This design was run with a modified .lib file in place of the original IHP SG13G2 PDK's. Gate delays, capacitances and power were changed (see the excerpt below), so these are not the results of the original IHP SG13G2. The PDK's .lef, .gds and wire RC files are unchanged.

--- src/rtl/clock_display_scan.sv ---
// rtl/clock_display_scan.sv - time-multiplexed 6-digit 7-segment scan driver (option: LEADING_ZERO_BLANK_EN)
module clock_display_scan #(
    parameter int SCAN_DIV       = 50000,
    parameter bit SEG_ACTIVE_LOW = 1'b1,
    parameter bit DIG_ACTIVE_LOW = 1'b1
) (
    input  logic       CP,
    input  logic       CR,
    input  logic       EN,
    input  logic [7:0] Hour,
    input  logic [7:0] Minute,
    input  logic [7:0] Second,
    output logic [6:0] Seg,
    output logic       DP,
    output logic [5:0] Dig
);

    localparam int           PW         = (SCAN_DIV > 1) ? $clog2(SCAN_DIV) : 1;
    localparam logic [PW-1:0] PRESC_LAST = PW'(SCAN_DIV - 1);
    localparam logic [2:0]   IDX_LAST   = 3'd5;
    localparam logic [6:0]   SEG_POL    = {7{SEG_ACTIVE_LOW}};
    localparam logic [5:0]   DIG_POL    = {6{DIG_ACTIVE_LOW}};

    // Scan timing and frame snapshot state
    logic [PW-1:0] presc_q, presc_d;
    logic [2:0]    idx_q, idx_d;
    logic [23:0]   snap_q, snap_d;
    logic          first_q, first_d;

    // Registered display outputs, already in pin polarity
    logic [6:0]    seg_q, seg_d;
    logic          dp_q, dp_d;
    logic [5:0]    dig_q, dig_d;

    // Active-high intermediates
    logic [3:0]    nib;
    logic [6:0]    seg_ah;
    logic          dp_ah;
    logic [5:0]    dig_ah;
    logic          tick;

    // 8421 BCD to segments {g,f,e,d,c,b,a}; non-decimal nibbles show a dash
    function automatic logic [6:0] seg_decode(input logic [3:0] n);
        logic [6:0] s;
        case (n)
            4'd0:    s = 7'h3F;
            4'd1:    s = 7'h06;
            4'd2:    s = 7'h5B;
            4'd3:    s = 7'h4F;
            4'd4:    s = 7'h66;
            4'd5:    s = 7'h6D;
            4'd6:    s = 7'h7D;
            4'd7:    s = 7'h07;
            4'd8:    s = 7'h7F;
            4'd9:    s = 7'h6F;
            default: s = 7'h40;
        endcase
        return s;
    endfunction

    // Prescaler, digit index and snapshot next-state; snapshot only moves at frame
    // boundaries (or right after reset) so a frame never mixes old and new time
    always_comb begin
        presc_d = presc_q;
        idx_d   = idx_q;
        snap_d  = snap_q;
        first_d = 1'b0;
        tick    = (presc_q == PRESC_LAST);

        if (first_q) begin
            snap_d = {Hour, Minute, Second};
        end

        if (tick) begin
            presc_d = '0;
            if (idx_q == IDX_LAST) begin
                idx_d  = 3'd0;
                snap_d = {Hour, Minute, Second};
            end else begin
                idx_d = idx_q + 3'd1;
            end
        end else begin
            presc_d = presc_q + PW'(1);
        end
    end

    // Digit select, decode, separator and blanking for the digit at idx_q
    always_comb begin
        nib    = 4'd0;
        dig_ah = 6'b000000;
        case (idx_q)
            3'd0:    begin nib = snap_q[3:0];   dig_ah = 6'b000001; end
            3'd1:    begin nib = snap_q[7:4];   dig_ah = 6'b000010; end
            3'd2:    begin nib = snap_q[11:8];  dig_ah = 6'b000100; end
            3'd3:    begin nib = snap_q[15:12]; dig_ah = 6'b001000; end
            3'd4:    begin nib = snap_q[19:16]; dig_ah = 6'b010000; end
            3'd5:    begin nib = snap_q[23:20]; dig_ah = 6'b100000; end
            default: begin nib = 4'd0;          dig_ah = 6'b000000; end
        endcase

        seg_ah = seg_decode(nib);
        // H.MM.SS separators blink with the seconds units LSB
        dp_ah  = ((idx_q == 3'd2) || (idx_q == 3'd4)) && !snap_q[0];

`ifdef LEADING_ZERO_BLANK_EN
        // Keep the hour tens strobe but show nothing when it is a leading zero
        if ((idx_q == 3'd5) && (snap_q[23:20] == 4'd0)) begin
            seg_ah = 7'h00;
            dp_ah  = 1'b0;
        end
`endif

        if (!EN) begin
            dig_ah = 6'b000000;
            seg_ah = 7'h00;
            dp_ah  = 1'b0;
        end

        seg_d = seg_ah ^ SEG_POL;
        dp_d  = dp_ah ^ SEG_ACTIVE_LOW;
        dig_d = dig_ah ^ DIG_POL;
    end

    // All state, including outputs, registered together so Dig and Seg switch in the same cycle
    always_ff @(posedge CP) begin
        if (CR) begin
            presc_q <= '0;
            idx_q   <= 3'd0;
            snap_q  <= 24'h000000;
            first_q <= 1'b1;
            seg_q   <= SEG_POL;
            dp_q    <= SEG_ACTIVE_LOW;
            dig_q   <= DIG_POL;
        end else begin
            presc_q <= presc_d;
            idx_q   <= idx_d;
            snap_q  <= snap_d;
            first_q <= first_d;
            seg_q   <= seg_d;
            dp_q    <= dp_d;
            dig_q   <= dig_d;
        end
    end

    assign Seg = seg_q;
    assign DP  = dp_q;
    assign Dig = dig_q;

endmodule

--- config.mk ---
export PLATFORM = ihp-sg13g2
export DESIGN_NAME = clock_display_scan
export DESIGN_NICKNAME = d
export VERILOG_FILES = /design/src/rtl/clock_display_scan.sv
export SDC_FILE = /design/constraint.sdc
export NUM_CORES = 1
export LEC_CHECK = 0
export BUFFER_PORTS_ARGS = -buffer_cell sg13g2_buf_1
export CORE_UTILIZATION = 35
export DETAILED_ROUTE_END_ITERATION = 16
export LIB_FILES = /design/modified/sg13g2_stdcell_typ_1p20V_25C.lib
export PLACE_DENSITY_LB_ADDON = 0.12
export SYNTH_ARGS = -nofsm -noshare
export SYNTH_HDL_FRONTEND = slang
export SYNTH_SLANG_ARGS = --single-unit
--- constraint.sdc ---
create_clock -name CP -period 0.95 [get_ports CP]
set_input_delay 0.095 -clock CP [delete_from_list [all_inputs] [get_ports CP]]
set_output_delay 0.095 -clock CP [all_outputs]
set_load 0.03 [all_outputs]
--- ihp-sg13g2_excerpts/config.mk ---
# Excerpt of ihp-sg13g2/config.mk
# The design's config.mk overrides what is set with ?=.
export DONT_USE_CELLS += \
sg13g2_lgcp_1 \
sg13g2_sighold \
sg13g2_slgcp_1 \
sg13g2_dfrbp_2
export IO_PLACER_V ?= Metal2
export IO_PLACER_H ?= Metal3
export CORE_MARGIN ?= 17.5
export PLACE_DENSITY ?= 0.65
export MIN_ROUTING_LAYER    ?= Metal2
export MAX_ROUTING_LAYER    ?= Metal5
--- ihp-sg13g2_excerpts/tech.lef ---
# Excerpt of ihp-sg13g2/lef/sg13g2_tech.lef
LAYER Metal2
  TYPE ROUTING ;
  DIRECTION VERTICAL ;
  PITCH 0.48 ;
  WIDTH 0.20 ;
END Metal2
LAYER Metal3
  TYPE ROUTING ;
  DIRECTION HORIZONTAL ;
  PITCH 0.42 ;
  WIDTH 0.20 ;
END Metal3
LAYER Metal4
  TYPE ROUTING ;
  DIRECTION VERTICAL ;
  PITCH 0.48 ;
  WIDTH 0.20 ;
END Metal4
LAYER Metal5
  TYPE ROUTING ;
  DIRECTION HORIZONTAL ;
  PITCH 0.42 ;
  WIDTH 0.20 ;
END Metal5
# Excerpt of ihp-sg13g2/lef/sg13g2_stdcell.lef
SITE CoreSite
  CLASS CORE ;
  SIZE 0.48 BY 3.78 ;
END CoreSite
--- ihp-sg13g2_excerpts/setRC.tcl ---
# Excerpt of ihp-sg13g2/setRC.tcl
# Resistance in kohm and capacitance in pF, per um of wire. Final timing uses extracted values instead.
set_layer_rc -layer Metal2 -resistance 2.53519E-03 -capacitance 1.69121E-04
set_layer_rc -layer Metal3 -resistance 1.54329E-03 -capacitance 1.82832E-04
set_layer_rc -layer Metal4 -resistance 6.31424E-04 -capacitance 1.66454E-04
set_layer_rc -layer Metal5 -resistance 6.84051E-04 -capacitance 8.57431E-05
set_wire_rc -signal -resistance 2.07259E-03 -capacitance 1.73072E-04
set_wire_rc -clock -resistance 2.48603E-03 -capacitance 1.44812E-04
--- ihp-sg13g2_excerpts/modified/cells.lib ---
/* modified .lib (not the original values) */
/* An excerpt, not the whole library; the values are the modified ones that the flow read. Cells:
   for some kinds of gate, the type with the most total area after synthesis of run 1. Some cells of
   the worst setup path after layout of run 1 are included. Delay tables are given for some arcs of
   that path, cut to the rows and columns near its slews and loads. Of an arc's conditions, only
   those that set its delay on the path are kept. Further tables are examples, with their first few
   index points only. Other cells, attributes and tables are omitted. */
/* /design/modified/sg13g2_stdcell_typ_1p20V_25C.lib (modified) */
library (sg13g2_stdcell_typ_1p20V_25C) {
  delay_model : table_lookup;
  capacitive_load_unit (1,pf);
  leakage_power_unit : "1pW";
  time_unit : "1ns";
  voltage_unit : "1V";
  nom_voltage : 1.2;
  power_lut_template (POWER_7x7ds1) {
    variable_1 : input_transition_time;
    variable_2 : total_output_net_capacitance;
  }
  lu_table_template (TIMING_DELAY_7x7ds1) {
    variable_1 : input_net_transition;
    variable_2 : total_output_net_capacitance;
  }
  power_lut_template (passive_POWER_7x1ds1) {
    variable_1 : input_transition_time;
  }
  cell (sg13g2_a221oi_1) {
    area : 14.5152;
    pin (Y) {
      direction : "output";
      function : "!((A1*A2)+(B1*B2)+C1)";
      timing () {
        related_pin : "B1";
        timing_sense : negative_unate;
        timing_type : combinational;
        when : "(A1 * !A2 * B2 * !C1)";
        cell_rise (TIMING_DELAY_7x7ds1) {
          index_1 ("0.0186, 0.0966");
          index_2 ("0.001, 0.0234");
          values ( \
            "0.0887551, 0.275496", \
            "0.113558, 0.303134" \
          );
        }
      }
    }
    pin (A1) {
      direction : "input";
      capacitance : 0.00299622;
      rise_capacitance : 0.00297066;
      fall_capacitance : 0.00302177;
    }
    pin (A2) {
      direction : "input";
      capacitance : 0.00303249;
      rise_capacitance : 0.00308127;
      fall_capacitance : 0.00298373;
    }
    pin (B1) {
      direction : "input";
      capacitance : 0.00295378;
      rise_capacitance : 0.00294537;
      fall_capacitance : 0.00296218;
    }
    pin (B2) {
      direction : "input";
      capacitance : 0.0030508;
      rise_capacitance : 0.0031161;
      fall_capacitance : 0.0029855;
    }
    pin (C1) {
      direction : "input";
      capacitance : 0.00288446;
      rise_capacitance : 0.0029627;
      fall_capacitance : 0.00280621;
    }
  }
  cell (sg13g2_a22oi_1) {
    area : 10.8486;
    cell_leakage_power : 170.804;
    pin (Y) {
      direction : "output";
      function : "!((A1*A2)+(B1*B2))";
    }
    pin (A1) {
      direction : "input";
      capacitance : 0.00313465;
      rise_capacitance : 0.00311138;
      fall_capacitance : 0.00315792;
    }
    pin (A2) {
      direction : "input";
      capacitance : 0.00312665;
      rise_capacitance : 0.00317853;
      fall_capacitance : 0.00307477;
    }
    pin (B1) {
      direction : "input";
      capacitance : 0.00306825;
      rise_capacitance : 0.0032068;
      fall_capacitance : 0.00292971;
    }
    pin (B2) {
      direction : "input";
      capacitance : 0.00304554;
      rise_capacitance : 0.00310958;
      fall_capacitance : 0.00298152;
    }
  }
  cell (sg13g2_and2_1) {
    area : 9.072;
    cell_leakage_power : 324.76;
    pin (X) {
      direction : "output";
      function : "(A*B)";
      timing () {
        related_pin : "A";
        timing_sense : positive_unate;
        timing_type : combinational;
        cell_rise (TIMING_DELAY_7x7ds1) {
          index_1 ("0.0186, 0.0966, 0.174");
          index_2 ("0.001, 0.0234, 0.039");
          values ( \
            "0.0371266, 0.0756459, 0.10012", \
            "0.0551528, 0.0942172, 0.118648", \
            "0.0669822, 0.106509, 0.131067" \
          );
        }
      }
    }
    pin (A) {
      direction : "input";
      capacitance : 0.00183064;
      rise_capacitance : 0.00183195;
      fall_capacitance : 0.00182933;
    }
    pin (B) {
      direction : "input";
      capacitance : 0.00182601;
      rise_capacitance : 0.00186444;
      fall_capacitance : 0.00178757;
    }
  }
  cell (sg13g2_buf_1) {
    area : 7.2576;
    cell_leakage_power : 133.484;
    pin (X) {
      direction : "output";
      function : "A";
    }
    pin (A) {
      direction : "input";
      capacitance : 0.00196915;
      rise_capacitance : 0.00199468;
      fall_capacitance : 0.00194362;
    }
  }
  cell (sg13g2_buf_2) {
    area : 9.072;
    pin (X) {
      direction : "output";
      function : "A";
      timing () {
        related_pin : "A";
        timing_sense : positive_unate;
        timing_type : combinational;
        cell_rise (TIMING_DELAY_7x7ds1) {
          index_1 ("0.0186, 0.0966");
          index_2 ("0.001, 0.0468");
          values ( \
            "0.0280342, 0.063101", \
            "0.0467542, 0.0823615" \
          );
        }
      }
    }
    pin (A) {
      direction : "input";
      capacitance : 0.00227876;
      rise_capacitance : 0.00231681;
      fall_capacitance : 0.0022407;
    }
  }
  cell (sg13g2_dfrbpq_1) {
    area : 48.9888;
    cell_leakage_power : 985.296;
    pin (Q) {
      direction : "output";
      function : "IQ";
      timing () {
        related_pin : "CLK";
        timing_sense : non_unate;
        timing_type : rising_edge;
        cell_rise (TIMING_DELAY_7x7ds1) {
          index_1 ("0.0186, 0.0966");
          index_2 ("0.001, 0.0234");
          values ( \
            "0.134428, 0.190538", \
            "0.166739, 0.223344" \
          );
        }
      }
    }
    pin (CLK) {
      direction : "input";
      capacitance : 0.00227114;
      rise_capacitance : 0.00243487;
      fall_capacitance : 0.00208012;
      internal_power () {
        rise_power (passive_POWER_7x1ds1) {
          index_1 ("0.0186, 0.0966, 0.174");
          values ( \
            "0.00983165, 0.00948784, 0.00951134" \
          );
        }
      }
    }
    pin (D) {
      direction : "input";
      capacitance : 0.00116409;
      rise_capacitance : 0.00115581;
      fall_capacitance : 0.00117237;
    }
    pin (RESET_B) {
      direction : "input";
      capacitance : 0.00417106;
      rise_capacitance : 0.0041792;
      fall_capacitance : 0.00416427;
    }
    ff (IQ,IQN) {
      clear : "RESET_B'";
      clocked_on : "CLK";
      next_state : "D";
    }
  }
  cell (sg13g2_inv_1) {
    area : 5.4432;
    cell_leakage_power : 127.266;
    pin (Y) {
      direction : "output";
      function : "!(A)";
      timing () {
        related_pin : "A";
        timing_sense : negative_unate;
        timing_type : combinational;
        cell_rise (TIMING_DELAY_7x7ds1) {
          index_1 ("0.0186, 0.0966");
          index_2 ("0.001, 0.0234");
          values ( \
            "0.0106936, 0.0441464", \
            "0.0207134, 0.0662371" \
          );
        }
      }
    }
    pin (A) {
      direction : "input";
      capacitance : 0.00283878;
      rise_capacitance : 0.00289001;
      fall_capacitance : 0.00278755;
    }
  }
  cell (sg13g2_mux2_1) {
    area : 18.144;
    cell_leakage_power : 433.557;
    pin (X) {
      direction : "output";
      function : "(!S*A0)+(S*A1)";
      timing () {
        related_pin : "S";
        timing_sense : negative_unate;
        timing_type : combinational;
        when : "(A0 * !A1)";
        cell_fall (TIMING_DELAY_7x7ds1) {
          index_1 ("0.0186, 0.0966");
          index_2 ("0.001, 0.0234");
          values ( \
            "0.0887085, 0.130998", \
            "0.110075, 0.152318" \
          );
        }
      }
      internal_power () {
        related_pin : "S";
        rise_power (POWER_7x7ds1) {
          index_1 ("0.0186, 0.0966, 0.174");
          index_2 ("0.001, 0.0234, 0.039");
          values ( \
            "0.00744295, 0.00775504, 0.00777759", \
            "0.00736805, 0.00766432, 0.00771221", \
            "0.00734247, 0.00758068, 0.00763119" \
          );
        }
      }
    }
    pin (A0) {
      direction : "input";
      capacitance : 0.00269713;
      rise_capacitance : 0.00273832;
      fall_capacitance : 0.00265594;
    }
    pin (A1) {
      direction : "input";
      capacitance : 0.00279807;
      rise_capacitance : 0.00283909;
      fall_capacitance : 0.00275705;
    }
    pin (S) {
      direction : "input";
      capacitance : 0.0048988;
      rise_capacitance : 0.00494369;
      fall_capacitance : 0.00485391;
    }
  }
  cell (sg13g2_nand2_1) {
    area : 7.2576;
    cell_leakage_power : 201.489;
    pin (Y) {
      direction : "output";
      function : "!(A*B)";
    }
    pin (A) {
      direction : "input";
      capacitance : 0.00199129;
      rise_capacitance : 0.00202007;
      fall_capacitance : 0.00196251;
    }
    pin (B) {
      direction : "input";
      capacitance : 0.0020549;
      rise_capacitance : 0.00213626;
      fall_capacitance : 0.00197354;
    }
  }
  cell (sg13g2_nand4_1) {
    area : 10.8864;
    pin (Y) {
      direction : "output";
      function : "!(A*B*C*D)";
      timing () {
        related_pin : "D";
        timing_sense : negative_unate;
        timing_type : combinational;
        cell_fall (TIMING_DELAY_7x7ds1) {
          index_1 ("0.0966, 0.174");
          index_2 ("0.001, 0.0234");
          values ( \
            "0.0826834, 0.220389", \
            "0.09614, 0.238211" \
          );
        }
      }
    }
    pin (A) {
      direction : "input";
      capacitance : 0.00198101;
      rise_capacitance : 0.0020027;
      fall_capacitance : 0.00195931;
    }
    pin (B) {
      direction : "input";
      capacitance : 0.00207713;
      rise_capacitance : 0.00214382;
      fall_capacitance : 0.00201045;
    }
    pin (C) {
      direction : "input";
      capacitance : 0.00209006;
      rise_capacitance : 0.00216551;
      fall_capacitance : 0.00201461;
    }
    pin (D) {
      direction : "input";
      capacitance : 0.00206954;
      rise_capacitance : 0.00215368;
      fall_capacitance : 0.00198542;
    }
  }
  cell (sg13g2_nor2b_1) {
    area : 9.072;
    cell_leakage_power : 267.029;
    pin (Y) {
      direction : "output";
      function : "!(A+!B_N)";
      timing () {
        related_pin : "A";
        timing_sense : negative_unate;
        timing_type : combinational;
        cell_rise (TIMING_DELAY_7x7ds1) {
          index_1 ("0.0186, 0.0966, 0.174");
          index_2 ("0.001, 0.0234");
          values ( \
            "0.032143, 0.15296", \
            "0.0530112, 0.185058", \
            "0.0642608, 0.21549" \
          );
        }
      }
      internal_power () {
        related_pin : "B_N";
        rise_power (POWER_7x7ds1) {
          index_1 ("0.0186, 0.0966");
          index_2 ("0.001, 0.0234, 0.039");
          values ( \
            "0.00458413, 0.00475986, 0.00474731", \
            "0.00447946, 0.00470439, 0.00480282" \
          );
        }
      }
    }
    pin (A) {
      direction : "input";
      capacitance : 0.00280654;
      rise_capacitance : 0.00287748;
      fall_capacitance : 0.0027356;
    }
    pin (B_N) {
      direction : "input";
      capacitance : 0.00217529;
      rise_capacitance : 0.00220428;
      fall_capacitance : 0.00214631;
    }
  }
  cell (sg13g2_o21ai_1) {
    area : 9.072;
    cell_leakage_power : 162.099;
    pin (Y) {
      direction : "output";
      function : "!((A1+A2)*B1)";
      timing () {
        related_pin : "A1";
        timing_sense : negative_unate;
        timing_type : combinational;
        cell_rise (TIMING_DELAY_7x7ds1) {
          index_1 ("0.0186, 0.0966, 0.174");
          index_2 ("0.001, 0.0234");
          values ( \
            "0.0360944, 0.120759", \
            "0.0514881, 0.138257", \
            "0.0614974, 0.153233" \
          );
        }
      }
    }
    pin (A1) {
      direction : "input";
      capacitance : 0.00229265;
      rise_capacitance : 0.00235564;
      fall_capacitance : 0.00222967;
    }
    pin (A2) {
      direction : "input";
      capacitance : 0.00227161;
      rise_capacitance : 0.00239873;
      fall_capacitance : 0.00214449;
    }
    pin (B1) {
      direction : "input";
      capacitance : 0.00218255;
      rise_capacitance : 0.00224374;
      fall_capacitance : 0.00212136;
    }
  }
  cell (sg13g2_or3_1) {
    area : 12.7008;
    cell_leakage_power : 309.684;
    pin (X) {
      direction : "output";
      function : "(A+B+C)";
      timing () {
        related_pin : "B";
        timing_sense : positive_unate;
        timing_type : combinational;
        cell_rise (TIMING_DELAY_7x7ds1) {
          index_1 ("0.0966, 0.174");
          index_2 ("0.001, 0.0234");
          values ( \
            "0.0816845, 0.136227", \
            "0.102486, 0.158065" \
          );
        }
      }
    }
    pin (A) {
      direction : "input";
      capacitance : 0.0020235;
      rise_capacitance : 0.00203175;
      fall_capacitance : 0.00201525;
    }
    pin (B) {
      direction : "input";
      capacitance : 0.00197155;
      rise_capacitance : 0.00200022;
      fall_capacitance : 0.00194289;
    }
    pin (C) {
      direction : "input";
      capacitance : 0.0018744;
      rise_capacitance : 0.00194952;
      fall_capacitance : 0.00179929;
    }
  }
  cell (sg13g2_tiehi) {
    area : 7.2576;
    cell_leakage_power : 100.454;
    pin (L_HI) {
      direction : "output";
      function : "1";
    }
  }
  cell (sg13g2_xnor2_1) {
    area : 14.5152;
    cell_leakage_power : 270.726;
    pin (Y) {
      direction : "output";
      function : "!(A^B)";
      timing () {
        related_pin : "A";
        timing_sense : non_unate;
        timing_type : combinational;
        cell_rise (TIMING_DELAY_7x7ds1) {
          index_1 ("0.0186, 0.0966");
          index_2 ("0.001, 0.0234");
          values ( \
            "0.041885, 0.14354", \
            "0.0630921, 0.168309" \
          );
        }
      }
    }
    pin (A) {
      direction : "input";
      capacitance : 0.00494718;
      rise_capacitance : 0.00497638;
      fall_capacitance : 0.00491797;
    }
    pin (B) {
      direction : "input";
      capacitance : 0.00447771;
      rise_capacitance : 0.00449646;
      fall_capacitance : 0.00445897;
    }
  }
}
The following results are with the modified .lib, not the original.
# Cells and area after synthesis of run 1, for the excerpt's cell types
# synth_cell_usage
lib_cell	n	area_um2
dfrbpq_1	58	2841.4
mux2_1	40	725.8
nor2b_1	55	499.0
xnor2_1	10	145.2
buf_1	14	101.6
nand2_1	14	101.6
nand4_1	7	76.2
a22oi_1	6	65.1
and2_1	7	63.5
o21ai_1	4	36.3
a221oi_1	2	29.0
inv_1	3	16.3
or3_1	1	12.7
tiehi	1	7.3
other types (15)	64	651.4
all cells	286	5372.2

# Worst setup path after layout of run 1, arc by arc
# Loads are pin plus wire capacitance. Wire resistance can move a delay away from a plain table lookup.
# layout_launch
kind	reg-to-reg
launch_clock_arrival_ns	0.1417
# layout_path_arcs
lib_cell	arc	edges	input_wire_delay_ns	in_slew_ns	fanout	output_load_pF	arc_delay_ns	out_arrival_ns
dfrbpq_1	CLK to Q	rise to rise	0.0000	0.0121	2	0.0060	0.1442	0.2859
buf_2	A to X	rise to rise	0.0000	0.0301	6	0.0462	0.0648	0.3507
mux2_1	S to X	rise to fall	0.0011	0.0511	1	0.0081	0.1110	0.4628
a22oi_1	A2 to Y	fall to rise	0.0001	0.0308	3	0.0088	0.1041	0.5671
nand4_1	D to Y	rise to fall	0.0001	0.1020	1	0.0076	0.1240	0.6912
a221oi_1	B1 to Y	fall to rise	0.0001	0.0932	1	0.0032	0.1313	0.8226
or3_1	B to X	rise to rise	0.0000	0.1013	1	0.0028	0.0872	0.9099
# layout_path_end
t_arrival_ns	0.9099
required_time_ns	0.9917
path_slack_ns	0.0818

The following results are with the modified .lib, not the original.
==> results of run 1 <==
==> worst max path at each step <==
stage	to	slack [ns]	cells after the start
2_1_floorplan	snap_q[17]	0.004	6
3_3_place_gp	snap_q[9]	0.05	9
3_5_place_dp	snap_q[6]	0.04	9
4_1_cts	snap_q[6]	0.03	9
5_1_grt	snap_q[1]	-0.007	9
6_report	Seg[3]	0.08	6
==> synth_stat cells, drive strengths merged <==
master,n
nor3,4
mux2,40
and4,3
a22oi,6
nand4,7
nand3b,1
nand3,11
dfrbpq,58
a221oi,2
or3,1
a21o,1
buf,16
and2,7
or2,1
nor4,3
xnor2,10
o21ai,4
nor2b,55
and3,2
nand2b,2
nor2,23
nand2,14
inv,3
tiehi,1
xor2,7
a21oi,4
==> final cells by class <==
| class | count | area [sq um] | share of cell area |
|---|---|---|---|
| clock buffers | 23 | 446 | 0.0656 |
| inverters | 3 | 16.3 | 0.00240 |
| multi-input cells | 208 | 2380 | 0.350 |
| flip-flops and latches | 58 | 2840 | 0.418 |
| tie cells | 58 | 421 | 0.0618 |
| repair buffers | 90 | 700 | 0.103 |
==> cell usage in the layout (no fill, tap or decap) <==
master / n
buf_8: 17
nor4_1: 1
nor2b_2: 1
dfrbpq_2: 1
and2_1: 7
nand3b_1: 1
nand3_1: 11
xnor2_1: 10
nor4_2: 2
and3_1: 2
a221oi_1: 2
nor2b_1: 54
a21o_1: 1
nor2_1: 23
tiehi: 58
or2_1: 1
dfrbpq_1: 57
buf_2: 11
o21ai_1: 4
a22oi_1: 6
a21oi_1: 3
mux2_1: 40
and4_1: 3
nand2b_1: 2
xor2_1: 7
nand4_1: 7
nand2_1: 14
buf_4: 4
inv_1: 3
or3_1: 1
a21oi_2: 1
nor3_1: 4
buf_1: 81
==> registers in the layout, summed over array words and instances (netlist names) <==
register and count:
snap_q 24, presc_q 16, Seg 7, Dig 6, idx_q 3, DP 1
first_q 1
==> critical path: stages, from the launching register on <==
cell and delay, ns:
dfrbpq_1 0.14, buf_2 0.06, mux2_1 0.11, a22oi_1 0.10, nand4_1 0.12, a221oi_1 0.13
or3_1 0.09
==> layer usage <==
layer	up-vias	track usage	routed length (um)
Metal1	1267	-	-
Metal2	893	0.123	4610
Metal3	12	0.0812	3880
Metal4	0	0	55
Metal5	-	0	0
==> stage by stage <==
step / instance area (sq um) / std cells / power, mW / util
after floorplan: 5790 / 343 / 3.28 / -
after global placement: 6320 / 417 / 3.37 / 0.423
after detailed placement: 6320 / 417 / 3.37 / 0.423
after CTS: 6760 / 440 / 5.14 / 0.453
after global routing: 6810 / 440 / 5.31 / 0.456
final: 6810 / 440 / 5.09 / 0.456
==> where the power goes <==
part | switching [mW] | internal [mW] | total, mW
combinational | 0.170 | 0.167 | 0.337
clock | 0.618 | 1.10 | 1.72
sequential | 0.0270 | 3.00 | 3.03
==> logic make-up (layout without fill, tap and decap cells) <==
| group | after synthesis | after routing |
|---|---|---|
| DFF | 58 | 58 |
| muxes | 40 | 40 |
| AOI/OAI and AO/OA | 17 | 17 |
| buffers and inverters | 19 | 116 |
| and+or+nand+nor | 134 | 134 |
| xor gates and xnor gates | 17 | 17 |
| other | 1 | 58 |
==> repair_timing <==
item                                   in CTS  in global routing
endpoints found under the hold margin       0                  0
setup endpoints to repair                   0                 42
gates resized for setup                     0                 12
setup buffers                               0                  0
==> impl_metrics.json, run 1 <==
{
  "fin_setup_tns_ns": 0,
  "grt_pass1_vias": 2386,
  "worstReg2RegEnd": "Seg[3]",
  "synth_area_sq_mm": 0.00537,
  "yosys-top-cells-area": "dfrbpq_1 (53%), mux2_1 (14%), nor2b_1 (9.3%)",
  "slew_headroom": 0.945,
  "nets": 463,
  "drv_cap": 0,
  "numCtsBuffers": 17,
  "synth-simple-area-share": 0.227,
  "min_to": "snap_q[21]",
  "drv_fanout": 1,
  "grt_max_degree": 17,
  "wirelength_um": 8550,
  "crit_fanout": 6,
  "critPathLaunch": "idx_q[0]",
  "worstSetupPathType": "reg2reg",
  "port_buffers": 40,
  "layout_setup_ws_ns": 0.0817,
  "hold_class": "in2reg",
  "drt_first_pass_iters": 4,
  "post_drt_via_cell_ratio": 4.94,
  "synthMuxAreaShare": 0.135,
  "grt_pass1_wl_um": 14300,
  "die_x_um": 159,
  "cp.arrival_ns": 0.91,
  "diodes": 0,
  "cp.required_ns": 0.99,
  "grt_setup_unrepaired": "yes",
  "yosys.area.top_type_share": 0.529,
  "routedWlPerCell_um": 19.4,
  "fin_crit_sh": 0.914,
  "yosys_register_bits": 58,
  "cts_root_buf": "buf_4",
  "die_area_sq_mm": 0.0252,
  "synth_comb_area_leader": "simple AND/OR/NAND/NOR gates",
  "synth_xor_area_frac": 0.0459,
  "hpwl_um": 6800,
  "drive_gt1_frac": 0.0841,
  "htreeDepth": 4,
  "whs_ns": 0.126,
  "synth.distinct_cells": 29,
  "tightest_slew_ns": 0.138,
  "clkSinkCount": 58,
  "min_path_cells": 3,
  "finClkSkew_ns": 0.00390,
  "cts_tree": "done",
  "drtIter0Drc": 96,
  "syn_area_per_cell_sq_um": 18.8,
  "yosysTopAreaCell": "dfrbpq_1",
  "yosysSeqAreaShare": 0.529,
  "clk_pin_slew_worst_paths_ns": 0.01,
  "fillers": 937,
  "gp_congestion": 0.489,
  "core_sq_mm": 0.0149,
  "hold_viol": 0,
  "slew_viol_final": 0,
  "yosys_warnings": 1,
  "grt.total_usage": 0.0499,
  "cp-start-kind": "flip-flop",
  "clk_latency_ns": 0.14,
  "violations": "max-fanout violations",
  "pre_cts_ws_ns": 0.0439,
  "synth_compound_area_frac": 0.0344,
  "die_h_um": 159,
  "hp-start": "Hour[5]",
  "r2r_setup_slack_ns": 0.08,
  "p_leak_nw": 917,
  "drc": 0,
  "syn_inst": 286,
  "rr_worst_depth": 6,
  "hold_buffers": 0,
  "clock.fmax_mhz": 1150,
  "power_density_mw_per_mm2": 747,
  "vias": 2172,
  "io-pin-count": 41,
  "rows": 32,
  "syn2layout_area_growth_pct": 26.7,
  "ir_drop_mv": 19.7,
  "ant_nets": 0,
  "clk_path_buf_depth": 2,
  "setup_viol": 0,
  "outcome": "finished, violations left",
  "antenna_found_initial": 0,
  "r2r_start": "idx_q[0]",
  "initial_core_util": 0.360,
  "min_period_ns": 0.868,
  "taps": 0,
  "end_kind": "flip-flop",
  "gr-total-overflow": 0
}
No activity file was read; power rests on OpenSTA's default activity.
==> inputs of run 2 (changes only) <==
--- a/config.mk
+++ b/config.mk
@@ -5,9 +5,10 @@
 export SDC_FILE = /design/constraint.sdc
 export NUM_CORES = 1
 export LEC_CHECK = 0
-export BUFFER_PORTS_ARGS = -buffer_cell sg13g2_buf_1
+export ABC_CLOCK_PERIOD_IN_PS = 950
 export CORE_UTILIZATION = 35
 export DETAILED_ROUTE_END_ITERATION = 16
+export DONT_BUFFER_PORTS = 1
 export LIB_FILES = /design/modified/sg13g2_stdcell_typ_1p20V_25C.lib
 export PLACE_DENSITY_LB_ADDON = 0.12
 export SYNTH_ARGS = -nofsm -noshare
==> constraint.sdc (replaced) <==
create_clock -name CP -period 0.95 [get_ports CP]
set_input_delay 0.19 -clock CP [delete_from_list [all_inputs] [get_ports CP]]
set_output_delay 0.19 -clock CP [all_outputs]
set_load 0.03 [all_outputs]
The following results are with the modified .lib, not the original.
==> run 2 against run 1 <==
  * The run still ends with max-fanout violations unresolved
  * Register-to-register slack barely moved
  * Worst setup slack got worse by 0.013 ns
  * Cell area fell by 5.8%
  * Maximum frequency fell by 1.5%
  * Critical endpoint is now snap_q[7]
  * Largest cell class unchanged
==> impl_metrics.json, run 2 (synthesized netlist as in run 1, its figures left out) <==
{
  "outcome": "finished, violations left",
  "violations": "max-fanout violations",
  "rows": 32,
  "ant_nets": 0,
  "gr-total-overflow": 0,
  "cp.required_ns": 0.99,
  "numCtsBuffers": 17,
  "power_density_mw_per_mm2": 786,
  "postLayoutCellArea_sq_mm": 0.00642,
  "multiInputGateArea_sq_mm": 0.00239,
  "clk_latency_ns": 0.14,
  "drtIter0Drc": 65,
  "end_kind": "flip-flop",
  "mostFrequentLayoutCells": "tiehi (58), dfrbpq_1 (56), nor2b_1 (52)",
  "initial_core_util": 0.360,
  "drt_first_pass_iters": 4,
  "largest_reg_flops": 24,
  "cts_tree": "done",
  "register_area_sq_mm": 0.00284,
  "routedWlPerCell_um": 21.6,
  "taps": 0,
  "drv_fanout": 1,
  "fillers": 943,
  "clk_path_buf_depth": 2,
  "ir_drop_mv": 6.12,
  "slew_viol_final": 0,
  "antenna_found_initial": 0,
  "hpwl_um": 6450,
  "die_area_sq_mm": 0.0252,
  "grt_pass1_vias": 2222,
  "cp.arrival_ns": 0.92,
  "finClkSkew_ns": 0.00178,
  "slew_headroom": 0.943,
  "wirelength_um": 8400,
  "die_x_um": 159,
  "place_area_sq_mm": 0.00593,
  "layout_commonest_cell": "tiehi",
  "cts_root_buf": "buf_4",
  "nets": 411,
  "drc": 0,
  "drv_cap": 0,
  "cp-start-kind": "flip-flop",
  "hold_class": "in2reg",
  "setup_viol": 0,
  "r2r_setup_slack_ns": 0.07,
  "post_drt_via_cell_ratio": 5.26,
  "p_leak_nw": 961,
  "tightest_slew_ns": 0.143,
  "core_sq_mm": 0.0149,
  "clock.fmax_mhz": 1130,
  "fin_setup_tns_ns": 0,
  "hold_viol": 0,
  "grt_pass1_wl_um": 13500,
  "regMostFlops": "snap_q",
  "clkSinkCount": 58,
  "worstSetupPathType": "reg2reg",
  "final_util": 0.430,
  "clk_pin_slew_worst_paths_ns": 0.01,
  "gp_congestion": 0.499,
  "grt.total_usage": 0.0488,
  "diodes": 0,
  "fin_crit_sh": 0.927,
  "drive_gt1_frac": 0.106,
  "port_buffers": 0,
  "grt_max_degree": 57,
  "htreeDepth": 4,
  "die_h_um": 159,
  "io-pin-count": 41,
  "vias": 2039,
  "hold_buffers": 0,
  "min_period_ns": 0.881,
  "crit_fanout": 4,
  "whs_ns": 0.0849,
  "syn2layout_area_growth_pct": 19.4
}
[run 2: worst paths after layout]
| path | from | to | depth (start not counted) |
|---|---|---|---|
| setup / recovery | presc_q[11] | snap_q[7] | 9 |
| hold / removal | CR | first_q | 0 |
| setup reg to reg | presc_q[11] | snap_q[7] | 9 |
| hold reg to reg | presc_q[15] | presc_q[15] | 2 |
[run 2: metrics by stage]
step	power (mW)	setup slack, ns	std cells
finish	5.04	0.0689	388
global route	5.25	-0.00209	388
CTS	5.10	0.0191	386
detailed placement	3.32	0.0217	363
global placement	3.32	0.0468	363
floorplan	3.28	0.00419	343
[run 2: layout make-up]
class / count / area share
clock buffer: 23 / 0.0696
inverter: 3 / 0.00255
multi-input combinational: 208 / 0.372
sequential: 58 / 0.443
tie: 58 / 0.0656
timing repair buffer: 38 / 0.0467
[run 2: critical path, cell delays in order, from the launching register on]
cell and delay (ns):
dfrbpq_1 0.15, nor4_2 0.12, nand4_1 0.07, buf_1 0.05
nor4_2 0.11, buf_2 0.05, a21oi_2 0.05, buf_1 0.05
buf_1 0.05, mux2_1 0.08
[run 2: power by group]
group          internal [mW]  total [mW]  switching, mW
Clock                   1.10        1.73          0.631
Combinational          0.138       0.249          0.110
Sequential              3.00        3.06         0.0557
[run 2: what timing repair did]
action | CTS | global route
setup buffers | 0 | 2
resized for setup | 0 | 8
hold endpoints to repair | 0 | 0
setup endpoints to repair | 0 | 25
[run 2: layer usage]
| layer | track usage | wire [um] | vias to the layer above |
|---|---|---|---|
| Metal5 | 0 | 0 | - |
| Metal4 | 0 | 21 | 0 |
| Metal3 | 0.0845 | 4010 | 6 |
| Metal2 | 0.114 | 4370 | 874 |
| Metal1 | - | - | 1159 |
==> inputs of run 3 (changes only) <==
--- a/config.mk
+++ b/config.mk
@@ -6,7 +6,7 @@
 export NUM_CORES = 1
 export LEC_CHECK = 0
 export ABC_CLOCK_PERIOD_IN_PS = 950
-export CORE_UTILIZATION = 35
+export CORE_UTILIZATION = 55
 export DETAILED_ROUTE_END_ITERATION = 16
 export DONT_BUFFER_PORTS = 1
 export LIB_FILES = /design/modified/sg13g2_stdcell_typ_1p20V_25C.lib
The following results are with the modified .lib, not the original.
==> run 3 against run 2 <==
  * The flow still finishes with violations (max-fanout violations)
  * Maximum frequency shrank 3.5%
  * Via count is 1.9% higher
  * Global-route usage up 1.8 points
  * Hold slack lost 0.0010 ns
  * Non-clock buffer count decreased by 2
  * Flip-flop and latch count stayed put
  * Largest cell class unchanged
==> impl_metrics.json, run 3 (synthesized netlist as in run 1, its figures left out) <==
{
  "grt_max_degree": 57,
  "nets": 409,
  "finClkSkew_ns": 0.00263,
  "worstSetupPathType": "reg2reg",
  "clkSinkCount": 58,
  "clk_pin_slew_worst_paths_ns": 0.01,
  "p_comb_frac": 0.049,
  "rows": 25,
  "metal3_usage": 0.106,
  "clk_latency_ns": 0.14,
  "wl_metal2_um": 4420,
  "post_drt_via_cell_ratio": 5.38,
  "path_cells": "buf_1 > mux2_1 > a22oi_1 > buf_1 > nand2_1 > nor4_1 > or3_1",
  "htreeDepth": 4,
  "largest_reg_flops": 24,
  "ir_drop_mv": 5.87,
  "outcome": "finished, violations left",
  "io-pin-count": 41,
  "drtIter0Drc": 100,
  "taps": 0,
  "crit_slowest_cell": "dfrbpq_1",
  "hpwl_um": 6010,
  "tightest_slew_ns": 0.191,
  "syn2layout_area_growth_pct": 19.4,
  "layout_setup_ws_ns": 0.0371,
  "die_area_sq_mm": 0.0179,
  "drive_gt1_frac": 0.0984,
  "cp.required_ns": 0.99,
  "grt_pass1_vias": 2193,
  "fillers": 435,
  "gr-total-overflow": 0,
  "grt-busiest-layer": "Metal2",
  "min_period_ns": 0.913,
  "ant_nets": 0,
  "route.metal4.wl_um": 185,
  "grt_use_metal4": 0.000263,
  "wirelength_um": 8150,
  "final_util": 0.690,
  "drc": 0,
  "fin_cells": 386,
  "critPathLaunch": "idx_q[1]",
  "gp_congestion": 0.485,
  "cts_tree": "done",
  "clock.fmax_mhz": 1100,
  "cp.arrival_ns": 0.95,
  "setup_viol": 0,
  "hold_viol": 0,
  "p_int_mw": 4.24,
  "metal3_length_um": 3530,
  "fin_crit_sh": 0.961,
  "die_x_um": 134,
  "p_sw_mw": 0.785,
  "r2r_start": "idx_q[1]",
  "slew_headroom": 0.924,
  "core_sq_mm": 0.00930,
  "initial_core_util": 0.578,
  "grt.total_usage": 0.0665,
  "clkPwrFrac": 0.342,
  "critPathMostFrequentCell": "buf_1",
  "drt_first_pass_iters": 4,
  "antenna_found_initial": 0,
  "fin_setup_tns_ns": 0,
  "violations": "max-fanout violations",
  "power_density_mw_per_mm2": 783,
  "regMostFlops": "snap_q",
  "numCtsBuffers": 17,
  "p_seq_frac": 0.609,
  "port_buffers": 0,
  "cts_root_buf": "buf_4",
  "crit_fanout": 4,
  "drv_cap": 0,
  "slew_viol_final": 0,
  "hp-start": "CR",
  "mostFrequentLayoutCells": "tiehi (58), dfrbpq_1 (56), nor2b_1 (53)",
  "hold_class": "in2reg",
  "pre_cts_ws_ns": 0.0393,
  "grt_pass1_wl_um": 13000,
  "die_h_um": 134,
  "drv_fanout": 1,
  "vias": 2077,
  "post-place-cells": 359,
  "end_kind": "flip-flop",
  "diodes": 0,
  "cp-start-kind": "flip-flop",
  "netSwitchingFraction": 0.156,
  "routedWlPerCell_um": 21.1,
  "grt_setup_unrepaired": "yes",
  "p_leak_nw": 377,
  "grtUsagemetal2": 0.167,
  "clk_path_buf_depth": 2,
  "layout_commonest_cell": "tiehi",
  "cp_slowest_stage_delay_ns": 0.17
}
-- run 3: layout make-up --
class / instances / area, sq um / share of cell area
clock buffer: 23 / 446 / 0.0696
inverter: 3 / 16.3 / 0.00255
multi-input combinational: 208 / 2400 / 0.374
sequential: 58 / 2840 / 0.443
tie: 58 / 421 / 0.0656
timing repair buffer: 36 / 290 / 0.0452
-- run 3: repair_timing --
| action | CTS | global route |
|---|---|---|
| pin swaps | 1 | 6 |
| cloned | 0 | 0 |
| setup buffers | 0 | 4 |
| resized for setup | 1 | 10 |
| endpoints found under the setup margin | 1 | 31 |
| hold buffers | 0 | 0 |
-- run 3: per-stage QoR --
| stage | hold slack, ns | instance area [sq um] | total power [mW] |
|---|---|---|---|
| after global placement | 0.234 | 5890 | 3.30 |
| final | 0.0839 | 6420 | 5.02 |
| after floorplan | 0.218 | 5790 | 3.28 |
| after CTS | 0.0864 | 6340 | 5.07 |
| after global routing | 0.0890 | 6420 | 5.22 |
| after detailed placement | 0.236 | 5890 | 3.31 |
-- run 3: path summary, 6_finish.rpt --
kind                                    end  slack [ns]  cells past startpoint
worst max register to register       Seg[3]        0.04                      7
worst min-delay path                first_q        0.08                      0
worst max-delay path                 Seg[3]        0.04                      7
worst min register to register  presc_q[15]        0.26                      2
-- run 3: metal layers --
layer | part of all wire | up-vias
Metal5 | 0.00074 | -
Metal1 | - | 1154
Metal4 | 0.023 | 2
Metal2 | 0.54 | 886
Metal3 | 0.43 | 35
-- run 3: power groups by stage --
stage | sequential (mW) | clock, mW | combinational (mW)
4_1_cts | 3.06 | 1.76 | 0.242
3_3_place_gp | 3.07 | 0 | 0.235
6_report | 3.06 | 1.72 | 0.246
3_5_place_dp | 3.07 | 0 | 0.240
5_1_grt | 3.07 | 1.88 | 0.274
2_1_floorplan | 3.06 | 0 | 0.219
-- run 3: worst max-delay path, delay by kind of cell, from the launching register on --
kind | cells | cell delay (ns)
compound gates | 1 | 0.08
buf+inv | 2 | 0.13
flops | 1 | 0.17
mux | 1 | 0.10
simple gates | 3 | 0.33
